<file path="src/rtl/board_scanner.sv">
// board_scanner
// Walks a 4x4 2048 board one cell per clock and reports the empty-cell mask
// and count, the largest tile exponent, and the win and game-over flags.
//
// Ports:
//   clk, rst_n      clock, asynchronous active-low reset
//   start           scan request, only honoured while idle
//   cell_matrix_in  board, cell i at row i/4, column i%4, 0 = empty, n = 2^n
//   busy            high from the accepted start until the done pulse ends
//   done            one-cycle pulse when the result outputs are fresh
//   empty_mask      bit i set when cell i is empty
//   empty_count     number of empty cells (0..16)
//   max_tile        largest exponent on the board
//   win             max_tile >= WIN_EXP
//   game_over       board full and no equal non-zero neighbours
module board_scanner #(
    parameter int WIN_EXP = 11
) (
    input  logic             clk,
    input  logic             rst_n,
    input  logic             start,
    input  logic [15:0][3:0] cell_matrix_in,
    output logic             busy,
    output logic             done,
    output logic [15:0]      empty_mask,
    output logic [4:0]       empty_count,
    output logic [3:0]       max_tile,
    output logic             win,
    output logic             game_over
);

    typedef enum logic [1:0] {
        IDLE   = 2'd0,
        SCAN   = 2'd1,
        REPORT = 2'd2
    } state_t;

    state_t state_q, state_d;

    logic [15:0][3:0] snap;
    logic [3:0]       idx;
    logic [15:0]      mask_acc;
    logic [4:0]       count_acc;
    logic [3:0]       max_acc;
    logic             merge_acc;

    logic [3:0] cur;
    logic [3:0] idx_right;
    logic [3:0] idx_down;
    logic       merge_hit;

    // Neighbour indices may wrap for the last column/row; the col/row guards
    // below keep those wrapped reads from ever counting.
    assign cur       = snap[idx];
    assign idx_right = idx + 4'd1;
    assign idx_down  = idx + 4'd4;
    assign merge_hit = (cur != 4'd0) &&
                       (((idx[1:0] != 2'd3) && (snap[idx_right] == cur)) ||
                        ((idx[3:2] != 2'd3) && (snap[idx_down]  == cur)));

    always_ff @(posedge clk or negedge rst_n) begin
        if (!rst_n) state_q <= IDLE;
        else        state_q <= state_d;
    end

    always_comb begin
        state_d = state_q;
        case (state_q)
            IDLE:    if (start) state_d = SCAN;
            SCAN:    if (idx == 4'd15) state_d = REPORT;
            REPORT:  state_d = IDLE;
            default: state_d = IDLE;
        endcase
    end

    // busy and done are registered, so both trail the state by one cycle:
    // done appears with the loaded results, and busy covers the done cycle.
    always_ff @(posedge clk or negedge rst_n) begin
        if (!rst_n) begin
            busy        <= 1'b0;
            done        <= 1'b0;
            snap        <= '0;
            idx         <= '0;
            mask_acc    <= '0;
            count_acc   <= '0;
            max_acc     <= '0;
            merge_acc   <= 1'b0;
            empty_mask  <= '0;
            empty_count <= '0;
            max_tile    <= '0;
            win         <= 1'b0;
            game_over   <= 1'b0;
        end else begin
            busy <= (state_q != IDLE) || start;
            done <= (state_q == REPORT);
            case (state_q)
                IDLE: begin
                    if (start) begin
                        snap      <= cell_matrix_in;
                        idx       <= '0;
                        mask_acc  <= '0;
                        count_acc <= '0;
                        max_acc   <= '0;
                        merge_acc <= 1'b0;
                    end
                end
                SCAN: begin
                    if (cur == 4'd0) begin
                        mask_acc[idx] <= 1'b1;
                        count_acc     <= count_acc + 5'd1;
                    end
                    if (cur > max_acc) max_acc <= cur;
                    if (merge_hit) merge_acc <= 1'b1;
                    if (idx != 4'd15) idx <= idx + 4'd1;
                end
                REPORT: begin
                    empty_mask  <= mask_acc;
                    empty_count <= count_acc;
                    max_tile    <= max_acc;
                    win         <= (max_acc >= 4'(WIN_EXP));
                    game_over   <= (count_acc == 5'd0) && !merge_acc;
                end
                default: ;
            endcase
        end
    end

endmodule
</file>
<file path="config.mk">
export PLATFORM = asap7
export DESIGN_NAME = board_scanner
export DESIGN_NICKNAME = d
export VERILOG_FILES = /design/src/rtl/board_scanner.sv
export SDC_FILE = /design/constraint.sdc
export NUM_CORES = 1
export LEC_CHECK = 0
export BUFFER_PORTS_ARGS = -buffer_cell BUFx2_ASAP7_75t_R
export CAP_MARGIN = 5
export CORE_UTILIZATION = 50
export CORNER = BC
export CTS_BUF_LIST = BUFx4_ASAP7_75t_R
export CTS_CLUSTER_SIZE = 40
export DETAILED_ROUTE_END_ITERATION = 16
export PLACE_DENSITY = 0.75
export SYNTH_ARGS = -nofsm -noshare
export SYNTH_HDL_FRONTEND = slang
export SYNTH_SLANG_ARGS = --single-unit
</file>
<file path="constraint.sdc">
# times in ps, capacitances in fF
create_clock -name clk -period 440 [get_ports clk]
set_input_delay 44 -clock clk [delete_from_list [all_inputs] [get_ports clk]]
set_output_delay 44 -clock clk [all_outputs]
set_load 3 [all_outputs]
</file>
==> flow_summary_export.csv, run 1 <==
group,metric,value,unit
run_status,outcome,"finished clean",
floorplanning,io_pins,96,
grt,grt_pass1_wl,3430,microns
cells_and_area,num_antenna_cells,0,
power_and_ir_drop,vdd_drop_max,6.54,mV
placement,gp_congestion,0.565,
grt,grt_usage,9.36,%
setup_path,cp_max_fo,69,
placement,dp_hpwl,1560,microns
floorplanning,rows,54,
sta,rsz0062_at_grt,"false",
cells_and_area,drive_gt1_share,34.9,%
clock_tree,cts.sinks,125,
yosys,ys_seq_area_share,43.6,%
flow_run,drv_cap,0,
setup_path,critPathArrivalTime,403,ps
cells_and_area,layout_common_cells,"DFFASRHQNx1 (125), TIEHIx1 (125), BUFx2 (118)",
drt,detail-route-antenna-nets,0,
sta,clock.fmax,2780,MHz
sta,slew_headroom,30.5,%
placement,dp.cells,1078,
sta,worst_hold_slack,4.73,ps
yosys,ys_ff_latch,125,
floorplanning,coreArea,214,sq um
drt,drt_iter0_markers,227,
sta,hold_viol,0,
setup_path,crit_type,"reg2reg",
power_and_ir_drop,cellPowerDensity,23100,nW/um^2
floorplanning,die_h,16.8,microns
clock_tree,cts_tree,"built",
drt,drt_wl_total,2130,microns
drt,wl_per_cell,1.88,microns
cells_and_area,stdcell_count,1134,
clock_tree,clockBufferDepth,2,
clock_tree,insertion_delay,56,ps
grt,gr-total-overflow,0,
cells_and_area,area_growth,15.6,%
sta,fin_skew,4.01,ps
setup_path,reg2reg_depth,9,
setup_path,r2r-start,"idx[1]",
sta,post-route-min-period,359,ps
placement,place_area,121,sq um
yosys,syn_area_per_cell,0.137,sq um
clock_tree,clk_pin_slew,18,ps
grt,grt_max_degree,75,
yosys,netlist_area,109,sq um
floorplanning,dieArea,281,sq um
cells_and_area,fin_util,58.7,%
drt,dr.pass1.iters,4,
sta,tightestPinTransition,222,ps
sta,min_period_over_period,81.6,%
drt,viasPerCell,6.92,
setup_path,crit_path_start_kind,"flop",
grt,grt_pass1_vias,7070,
sta,maxSlewViolCount,0,
floorplanning,start_util,50.8,%
cells_and_area,fin_area,126,sq um
yosys,synthCells,795,
clock_tree,htree_levels,4,
placement,io_buffer_count,95,
drt,drc_errors,0,
setup_path,worst_ep_required_time,484,ps
setup_path,r2r_setup_slack,81,ps
clock_tree,ctsResizeCount,0,
setup_path,worstReg2RegEnd,"merge_acc",
clock_tree,cts_hold_buf,23,
clock_tree,postCtsSetupBuffers,0,
yosys,ys_warn_count,1,
clock_tree,cts_root_buffer,"BUFx4",
sta,setup_viol,0,
setup_path,endpoint_kind,"flop",
drt,via_count,7843,
min_path,hold_path.class,"in2async",
cells_and_area,nNetsFinal,1080,
clock_tree,cts_buffers,17,
sta,tns,0,ps
power_and_ir_drop,leakagePower,62.3,nW
floorplanning,die_w,16.8,microns
yosys,yosysUniqueCellTypes,38,
==> report_power, final <==
part	switching, W	internal (W)	total, W	leakage [nW]
Combinational	0.000898	0.000907	0.00181	45.9
Clock	0.000189	0.000119	0.000309	2.38
Sequential	0.000130	0.000660	0.000790	14.0
==> metal layers <==
metal / vias up / GRT usage, % / wire length (microns) / part of all wire (%)
M7: - / 0 / 0 / 0
M5: 2 / 2.19 / 54 / 2.5
M2: 4328 / 22.9 / 852 / 40
M1: 3006 / - / - / -
M4: 58 / 2.77 / 198 / 9.3
M6: 0 / 0 / 0 / 0
M3: 449 / 18.2 / 1020 / 48
==> flip-flops by register name (all words and copies together), names as in the netlist <==
signal	count
win	1
count_acc	5
max_tile	4
done	1
state_q	2
mask_acc	16
game_over	1
idx	4
busy	1
empty_mask	16
empty_count	5
snap	64
max_acc	4
merge_acc	1
==> how the worst max path moves through the flow <==
| stage | from | endpoint | slack (ps) | depth (start not counted) |
|---|---|---|---|---|
| 2_1_floorplan | idx[1] | merge_acc | 150 | 11 |
| 5_1_grt | idx[0] | count_acc[1] | 73 | 9 |
| 3_3_place_gp | idx[0] | count_acc[0] | 93 | 9 |
| 6_report | idx[1] | merge_acc | 81 | 9 |
| 4_1_cts | idx[0] | count_acc[0] | 85 | 9 |
| 3_5_place_dp | idx[0] | count_acc[0] | 89 | 9 |
==> per-stage QoR <==
stage	power, W	setup slack, ps
6_report	0.00290	80.8
5_1_grt	0.00301	73.3
4_1_cts	0.00290	84.6
3_5_place_dp	0.00259	88.8
3_3_place_gp	0.00258	92.8
2_1_floorplan	0.00243	150
==> layout make-up <==
type                            count  area [sq um]
Tie cell                          125          5.47
Fill cell                        1191          88.4
Sequential cell                   125          47.4
Inverter                           86          3.78
Multi-Input combinational cell    526          52.6
Clock buffer                       18          1.84
Timing Repair Buffer              132          10.0
Tap cell                          108          3.15
Clock inverter                     14          1.52
==> cells by family after synthesis <==
family	synth area share, %
compound gates	25.0
xor+xnor	2.21
buf+inv	8.02
flops	43.6
other cells	0.0402
simple gates	21.2
==> synth_stat cells, drive strengths merged <==
| master | count | area share [%] |
|---|---|---|
| AND2 | 65 | 5.3 |
| AND3 | 15 | 1.2 |
| AND4 | 3 | 0.28 |
| AND5 | 2 | 0.21 |
| AO21 | 91 | 7.3 |
| AO22 | 3 | 0.36 |
| AO221 | 9 | 1.2 |
| AO32 | 5 | 0.54 |
| AOI21 | 26 | 2.8 |
| AOI211 | 4 | 0.64 |
| AOI22 | 6 | 0.80 |
| BUF | 57 | 4.5 |
| DFFASRHQN | 125 | 44 |
| INV | 86 | 3.5 |
| NAND2 | 76 | 6.1 |
| NAND3 | 2 | 0.29 |
| NOR2 | 38 | 3.1 |
| NOR3 | 1 | 0.15 |
| OA21 | 41 | 3.8 |
| OA211 | 54 | 5.8 |
| OA222 | 1 | 0.16 |
| OA33 | 3 | 0.40 |
| OAI21 | 9 | 0.97 |
| OAI22 | 1 | 0.13 |
| OR2 | 11 | 0.88 |
| OR3 | 39 | 3.1 |
| OR4 | 5 | 0.47 |
| OR5 | 1 | 0.11 |
| TIEHI | 1 | 0.040 |
| XNOR2 | 13 | 1.9 |
| XOR2 | 2 | 0.29 |
==> critical path, stage by stage, from the launching register on <==
cell,delay [ps]
DFFASRHQNx1,53
BUFx6f,27
NOR2x1,51
XNOR2x2,43
OR3x1,23
OA211x2,25
AO21x1,18
XNOR2x2,21
AND5x1,30
OA211x2,20
(Power assumes the default switching activity.)
==> inputs of run 2 (changes only) <==
--- a/config.mk
+++ b/config.mk
@@ -12,7 +12,7 @@
 export CTS_BUF_LIST = BUFx4_ASAP7_75t_R
 export CTS_CLUSTER_SIZE = 40
 export DETAILED_ROUTE_END_ITERATION = 16
-export PLACE_DENSITY = 0.75
+export PLACE_DENSITY = 0.77
 export SYNTH_ARGS = -nofsm -noshare
 export SYNTH_HDL_FRONTEND = slang
 export SYNTH_SLANG_ARGS = --single-unit
==> constraint.sdc (replaced) <==
# times in ps, capacitances in fF
create_clock -name clk -period 290 [get_ports clk]
set_input_delay 29 -clock clk [delete_from_list [all_inputs] [get_ports clk]]
set_output_delay 29 -clock clk [all_outputs]
set_load 3 [all_outputs]
==> run 2 against run 1 <==
- the flow now finishes with violations (setup timing)
- combinational power is 69% higher
- clock power rose by 46%
- global-route usage grew 0.45 points
- core utilization up 4.7 points
- register-to-register slack got worse by 85 ps
- non-clock buffer count grew 116
- sequential cell count is the same
- final area grew 8.0%
- clock skew grew 0.36 ps
- sequential share of layout area shrank 2.8 points
- final cell count rose by 10%
- largest cell class unchanged
==> flow_summary_export.csv, run 2 (synthesis results as in run 1) <==
group,metric,value,unit
run_status,outcome,"complete, but fails checks",
run_status,violations,"setup timing",
clock_tree,cts.sinks,125,
grt,gr-total-overflow,0,
sta,setup_viol,4,
drt,detail-route-antenna-nets,0,
cells_and_area,drive_gt1_share,41.9,%
sta,tightestPinTransition,178,ps
power_and_ir_drop,sequentialPowerShare,25.5,%
grt,grt_pass1_vias,7619,
min_path,holdPathEnd,"snap[45]",
drt,drc_errors,0,
setup_path,crit_type,"reg2reg",
floorplanning,start_util,50.8,%
power_and_ir_drop,p_clk_share,9.6,%
placement,place_area,126,sq um
cells_and_area,fin_area,136,sq um
placement,io_buffer_count,95,
clock_tree,htree_levels,4,
min_path,hold_path.class,"in2reg",
flow_run,drv_cap,0,
clock_tree,cts_tree,"built",
drt,via_count,8351,
sta,tns,-5.26,ps
drt,wl_m4,194,microns
clock_tree,clk_pin_slew,19,ps
power_and_ir_drop,combPwrFrac,64.9,%
setup_path,reg2reg_depth,11,
placement,gp_congestion,0.575,
setup_path,worst_ep_required_time,332,ps
floorplanning,io_pins,96,
min_path,hold_start,"cell_matrix_in[45]",
clock_tree,cts_buffers,17,
sta,rsz0062_at_grt,"true",
drt,drt_iter0_markers,249,
cells_and_area,layout_common_cells,"BUFx2 (186), DFFASRHQNx1 (125), TIEHIx1 (125)",
drt,viasPerCell,6.68,
floorplanning,die_h,16.8,microns
cells_and_area,fill_cells,1141,
drt,drt_wl_total,2250,microns
setup_path,worstReg2RegEnd,"count_acc[0]",
setup_path,critPathArrivalTime,335,ps
sta,hold_viol,0,
clock_tree,insertion_delay,56,ps
power_and_ir_drop,cellPowerDensity,34700,nW/um^2
power_and_ir_drop,p_switching,0.00191,W
min_path,holdPathStages,4,
power_and_ir_drop,leakagePower,70.6,nW
cells_and_area,area_growth,24.9,%
cells_and_area,regMostFlops,"snap",
sta,fin_skew,4.36,ps
drt,dr.pass1.iters,4,
setup_path,cp_max_fo,21,
sta,post-route-min-period,294,ps
clock_tree,clockBufferDepth,2,
placement,dp_hpwl,1660,microns
sta,slew_headroom,44.2,%
clock_tree,cts_root_buffer,"BUFx4",
sta,maxSlewViolCount,0,
power_and_ir_drop,switching_share,40.5,%
floorplanning,rows,54,
cells_and_area,fin_util,63.5,%
drt,wl_per_cell,1.80,microns
sta,clock.fmax,3410,MHz
power_and_ir_drop,vdd_drop_max,11.4,mV
drt,wl_m3,1140,microns
sta,min_period_over_period,101,%
cells_and_area,multi_input_area,52.8,sq um
grt,grt_pass1_wl,3610,microns
sta,setup_slack,-3.68,ps
setup_path,r2r_setup_slack,-4,ps
setup_path,r2r-start,"idx[1]",
cells_and_area,ff_latch_area,47.4,sq um
power_and_ir_drop,intPower,0.00280,W
cells_and_area,largest_reg_flops,64,
cells_and_area,num_antenna_cells,0,
cells_and_area,final_common_cell,"BUFx2",
cells_and_area,top_regs,"snap: 64 flops, empty_mask: 16 flops, mask_acc: 16 flops",
floorplanning,coreArea,214,sq um
drt,m2Wirelength,862,microns
cells_and_area,nNetsFinal,1196,
floorplanning,dieArea,281,sq um
grt,grt_usage,9.81,%
setup_path,crit_path_start_kind,"flop",
setup_path,endpoint_kind,"flop",
grt,grt_max_degree,50,
floorplanning,die_w,16.8,microns
[run 2: stage by stage]
stage | hold slack [ps] | cells | power [W] | worst slack [ps]
floorplan | 12.1 | 919 | 0.00369 | 3.47
global placement | 39.4 | 1125 | 0.00417 | 5.42
finish | 6.74 | 1250 | 0.00471 | -3.68
CTS | 5.44 | 1249 | 0.00468 | 0.658
global route | 3.40 | 1250 | 0.00487 | -6.84
detailed placement | 41.2 | 1125 | 0.00420 | 3.66
[run 2: worst max-delay path, stage by stage (launching register included)]
cell and delay (ps):
DFFASRHQNx1 47, BUFx6f 21, BUFx12f 20, NAND2x1 7, OA211x2 29, AO221x1 24, OA21x2 18, OR2x2 17
OR4x1 25, BUFx6f 19, XOR2x2 27, AND2x2 14
[run 2: what timing repair did]
item                                    in CTS  in global routing
setup buffers                                0                  1
hold endpoints to repair                    89                  0
resized for setup                            1                  6
hold buffers                                92                  0
endpoints found under the setup margin       1                 22
[run 2: final cells by class]
type,count,share of cell area (%)
Timing Repair Buffer,248,14.9
Tap cell,108,2.32
Sequential cell,125,34.9
Clock buffer,19,1.43
Inverter,86,2.78
Clock inverter,13,0.805
Tie cell,125,4.02
Multi-Input combinational cell,526,38.9
[run 2: how the worst max path moves through the flow]
stage	from	end	slack, ps	depth (start not counted)
2_1_floorplan	idx[0]	count_acc[0]	3	9
3_3_place_gp	idx[1]	count_acc[0]	5	11
3_5_place_dp	idx[1]	count_acc[0]	4	11
4_1_cts	idx[1]	count_acc[0]	0.7	11
5_1_grt	idx[1]	count_acc[0]	-7	11
6_report	idx[1]	count_acc[0]	-4	11
[run 2: per-layer routing]
layer	part of all wire (%)	track usage, %	vias to the layer above
M7	0	0	-
M5	2.3	2.43	0
M2	38	22.7	4579
M1	-	-	3238
M6	0	0	0
M3	51	20.2	473
M4	8.6	2.67	61
[run 2: power by group through the flow]
| stage | Combinational, W | Sequential [W] | Clock (W) |
|---|---|---|---|
| final | 0.00306 | 0.00120 | 0.000452 |
| after CTS | 0.00302 | 0.00120 | 0.000455 |
| after global placement | 0.00296 | 0.00121 | 0 |
| after global routing | 0.00318 | 0.00121 | 0.000476 |
| after floorplan | 0.00251 | 0.00118 | 0 |
| after detailed placement | 0.00298 | 0.00121 | 0 |
==> inputs of run 3 (changes only) <==
==> config.mk (replaced) <==
export PLATFORM = asap7
export DESIGN_NAME = board_scanner
export DESIGN_NICKNAME = d
export VERILOG_FILES = /design/src/rtl/board_scanner.sv
export SDC_FILE = /design/constraint.sdc
export NUM_CORES = 1
export LEC_CHECK = 0
export CAP_MARGIN = 5
export CORE_UTILIZATION = 50
export CORNER = BC
export CTS_BUF_LIST = BUFx4_ASAP7_75t_R
export CTS_CLUSTER_SIZE = 40
export DETAILED_ROUTE_END_ITERATION = 16
export DONT_BUFFER_PORTS = 1
export PLACE_DENSITY = 0.73
export SYNTH_ARGS = -nofsm -noshare
export SYNTH_HDL_FRONTEND = slang
export SYNTH_SLANG_ARGS = --single-unit
==> run 3 against run 2 <==
- the run ends with slew limit, setup timing unresolved
- clock power is 6.4% lower
- total power is 0.52% lower
- non-clock buffer count is 30 lower
- largest power group unchanged
==> flow_summary_export.csv, run 3 (synthesis results as in run 1) <==
group,metric,value,unit
run_status,outcome,"complete, but fails checks",
run_status,violations,"slew limit, setup timing",
clock_tree,cts_tree,"built",
drt,drt_wl_total,2310,microns
placement,pre_cts_ws,-0.889,ps
sta,post-route-min-period,294,ps
clock_tree,clk_pin_slew,17,ps
placement,io_buffer_count,0,
setup_path,cp_max_fo,29,
drt,viasPerCell,6.86,
sta,clock.fmax,3400,MHz
cells_and_area,layout_common_cells,"BUFx2 (157), DFFASRHQNx1 (125), TIEHIx1 (125)",
sta,slew_headroom,-36.4,%
clock_tree,cts_root_buffer,"BUFx4",
setup_path,critPathLaunch,"idx[0]",
clock_tree,cts_buffers,17,
grt,gr-total-overflow,0,
power_and_ir_drop,cellPowerDensity,35200,nW/um^2
sta,min_period_over_period,101,%
grt,grt_pass1_vias,7614,
cells_and_area,stdcell_count,1219,
floorplanning,rows,54,
drt,dr.pass1.iters,4,
drt,detail-route-antenna-nets,0,
cells_and_area,fin_area,133,sq um
placement,gp_congestion,0.542,
setup_path,worst_ep_required_time,331,ps
grt,grt_usage,10.2,%
clock_tree,htree_levels,4,
cells_and_area,multi_input_area,52.7,sq um
drt,via_count,8359,
setup_path,crit_type,"reg2reg",
power_and_ir_drop,leakagePower,68.8,nW
clock_tree,insertion_delay,57,ps
setup_path,cpMaxStageDelayCell,"DFFASRHQNx1",
setup_path,reg2reg_depth,10,
cells_and_area,nNetsFinal,1166,
min_path,hold_start,"start",
setup_path,crit_path_start_kind,"flop",
cells_and_area,ff_latch_area,47.4,sq um
cells_and_area,largest_reg_flops,64,
setup_path,slowest_delay,50,ps
sta,setup_slack,-3.84,ps
cells_and_area,top_regs,"snap: 64 flops, empty_mask: 16 flops, mask_acc: 16 flops",
drt,wl_per_cell,1.89,microns
floorplanning,die_w,16.8,microns
setup_path,cp-endpoint,"count_acc[0]",
setup_path,r2r-start,"idx[0]",
drt,drc_errors,0,
grt,grt_pass1_wl,3730,microns
sta,hold_viol,0,
cells_and_area,fill_cells,1139,
flow_run,drv_cap,0,
setup_path,critPathArrivalTime,335,ps
cells_and_area,regMostFlops,"snap",
sta,tightestPinTransition,436,ps
floorplanning,start_util,50.8,%
cells_and_area,drive_gt1_share,40.1,%
setup_path,worstReg2RegEnd,"count_acc[0]",
cells_and_area,fin_util,62.1,%
floorplanning,die_h,16.8,microns
grt,grt_max_degree,124,
clock_tree,clockBufferDepth,2,
sta,setup_viol,2,
min_path,hold_path.class,"in2reg",
power_and_ir_drop,vdd_drop_max,12.3,mV
cells_and_area,area_growth,22.3,%
setup_path,endpoint_kind,"flop",
sta,rsz0062_at_grt,"true",
sta,maxSlewViolCount,57,
placement,place_area,118,sq um
setup_path,r2r_setup_slack,-4,ps
sta,fin_skew,5.62,ps
floorplanning,coreArea,214,sq um
clock_tree,cts.sinks,125,
setup_path,path_depth,10,
floorplanning,io_pins,96,
setup_path,path_cells,"BUFx6f -> AND2x2 -> OA211x2 -> AO221x1 -> OA21x2 -> OR2x2 -> OR4x1 -> BUFx6f -> XOR2x2 -> AND2x2",
placement,dp_hpwl,1570,microns
setup_path,cp_num_buf_inv,2,
min_path,holdPathStages,3,
cells_and_area,num_antenna_cells,0,
placement,dp.cells,1023,
floorplanning,dieArea,281,sq um
drt,drt_iter0_markers,217,
cells_and_area,final_common_cell,"BUFx2",
setup_path,critical-path-top-delay-family,"simple AND/OR/NAND/NOR gates",
run 3: how the worst min path moves through the flow:
stage	endpoint	slack, ps
floorplan	busy	12
global placement	empty_mask[15]	20
detailed placement	busy	20
CTS	busy	2
global route	busy	0.8
finish	busy	4
run 3: power by group:
| part | switching, W | internal (W) | leakage [nW] |
|---|---|---|---|
| logic | 0.00145 | 0.00162 | 52.8 |
| registers | 0.000196 | 0.00100 | 14.0 |
| clock network | 0.000255 | 0.000167 | 1.99 |
| total | 0.00190 | 0.00279 | 68.8 |
run 3: repair_timing:
action                                 CTS  global route
endpoints found under the hold margin  190             1
setup buffers                            0             7
pin swaps                                0             1
hold buffers                           157             1
setup endpoints to repair                2            23
run 3: per-stage QoR:
step	total power (W)	TNS, ps	hold slack [ps]
global route	0.00485	-31.3	0.811
CTS	0.00462	0	2.30
floorplan	0.00369	0	12.1
finish	0.00469	-5.05	3.56
global placement	0.00405	0	20.0
detailed placement	0.00406	-0.889	20.1
run 3: layout make-up:
cell class | count | share of cell area [%]
Tie cell | 125 | 4.11
Clock buffer | 18 | 1.38
Tap cell | 108 | 2.37
Timing Repair Buffer | 218 | 13.3
Inverter | 86 | 2.85
Multi-Input combinational cell | 526 | 39.6
Clock inverter | 13 | 0.702
Sequential cell | 125 | 35.6
run 3: worst register-to-register path: stages, from the launching register on:
cell and delay [ps]:
DFFASRHQNx1 50, BUFx6f 25, AND2x2 30, OA211x2 27, AO221x1 24, OA21x2 19
OR2x2 17, OR4x1 25, BUFx6f 20, XOR2x2 29, AND2x2 14
run 3: routing by layer:
layer	GRT usage (%)	routed length [microns]
M3	20.7	1160
M2	24.2	881
M5	2.56	59
M6	0	0
M7	0	0
M4	2.46	202
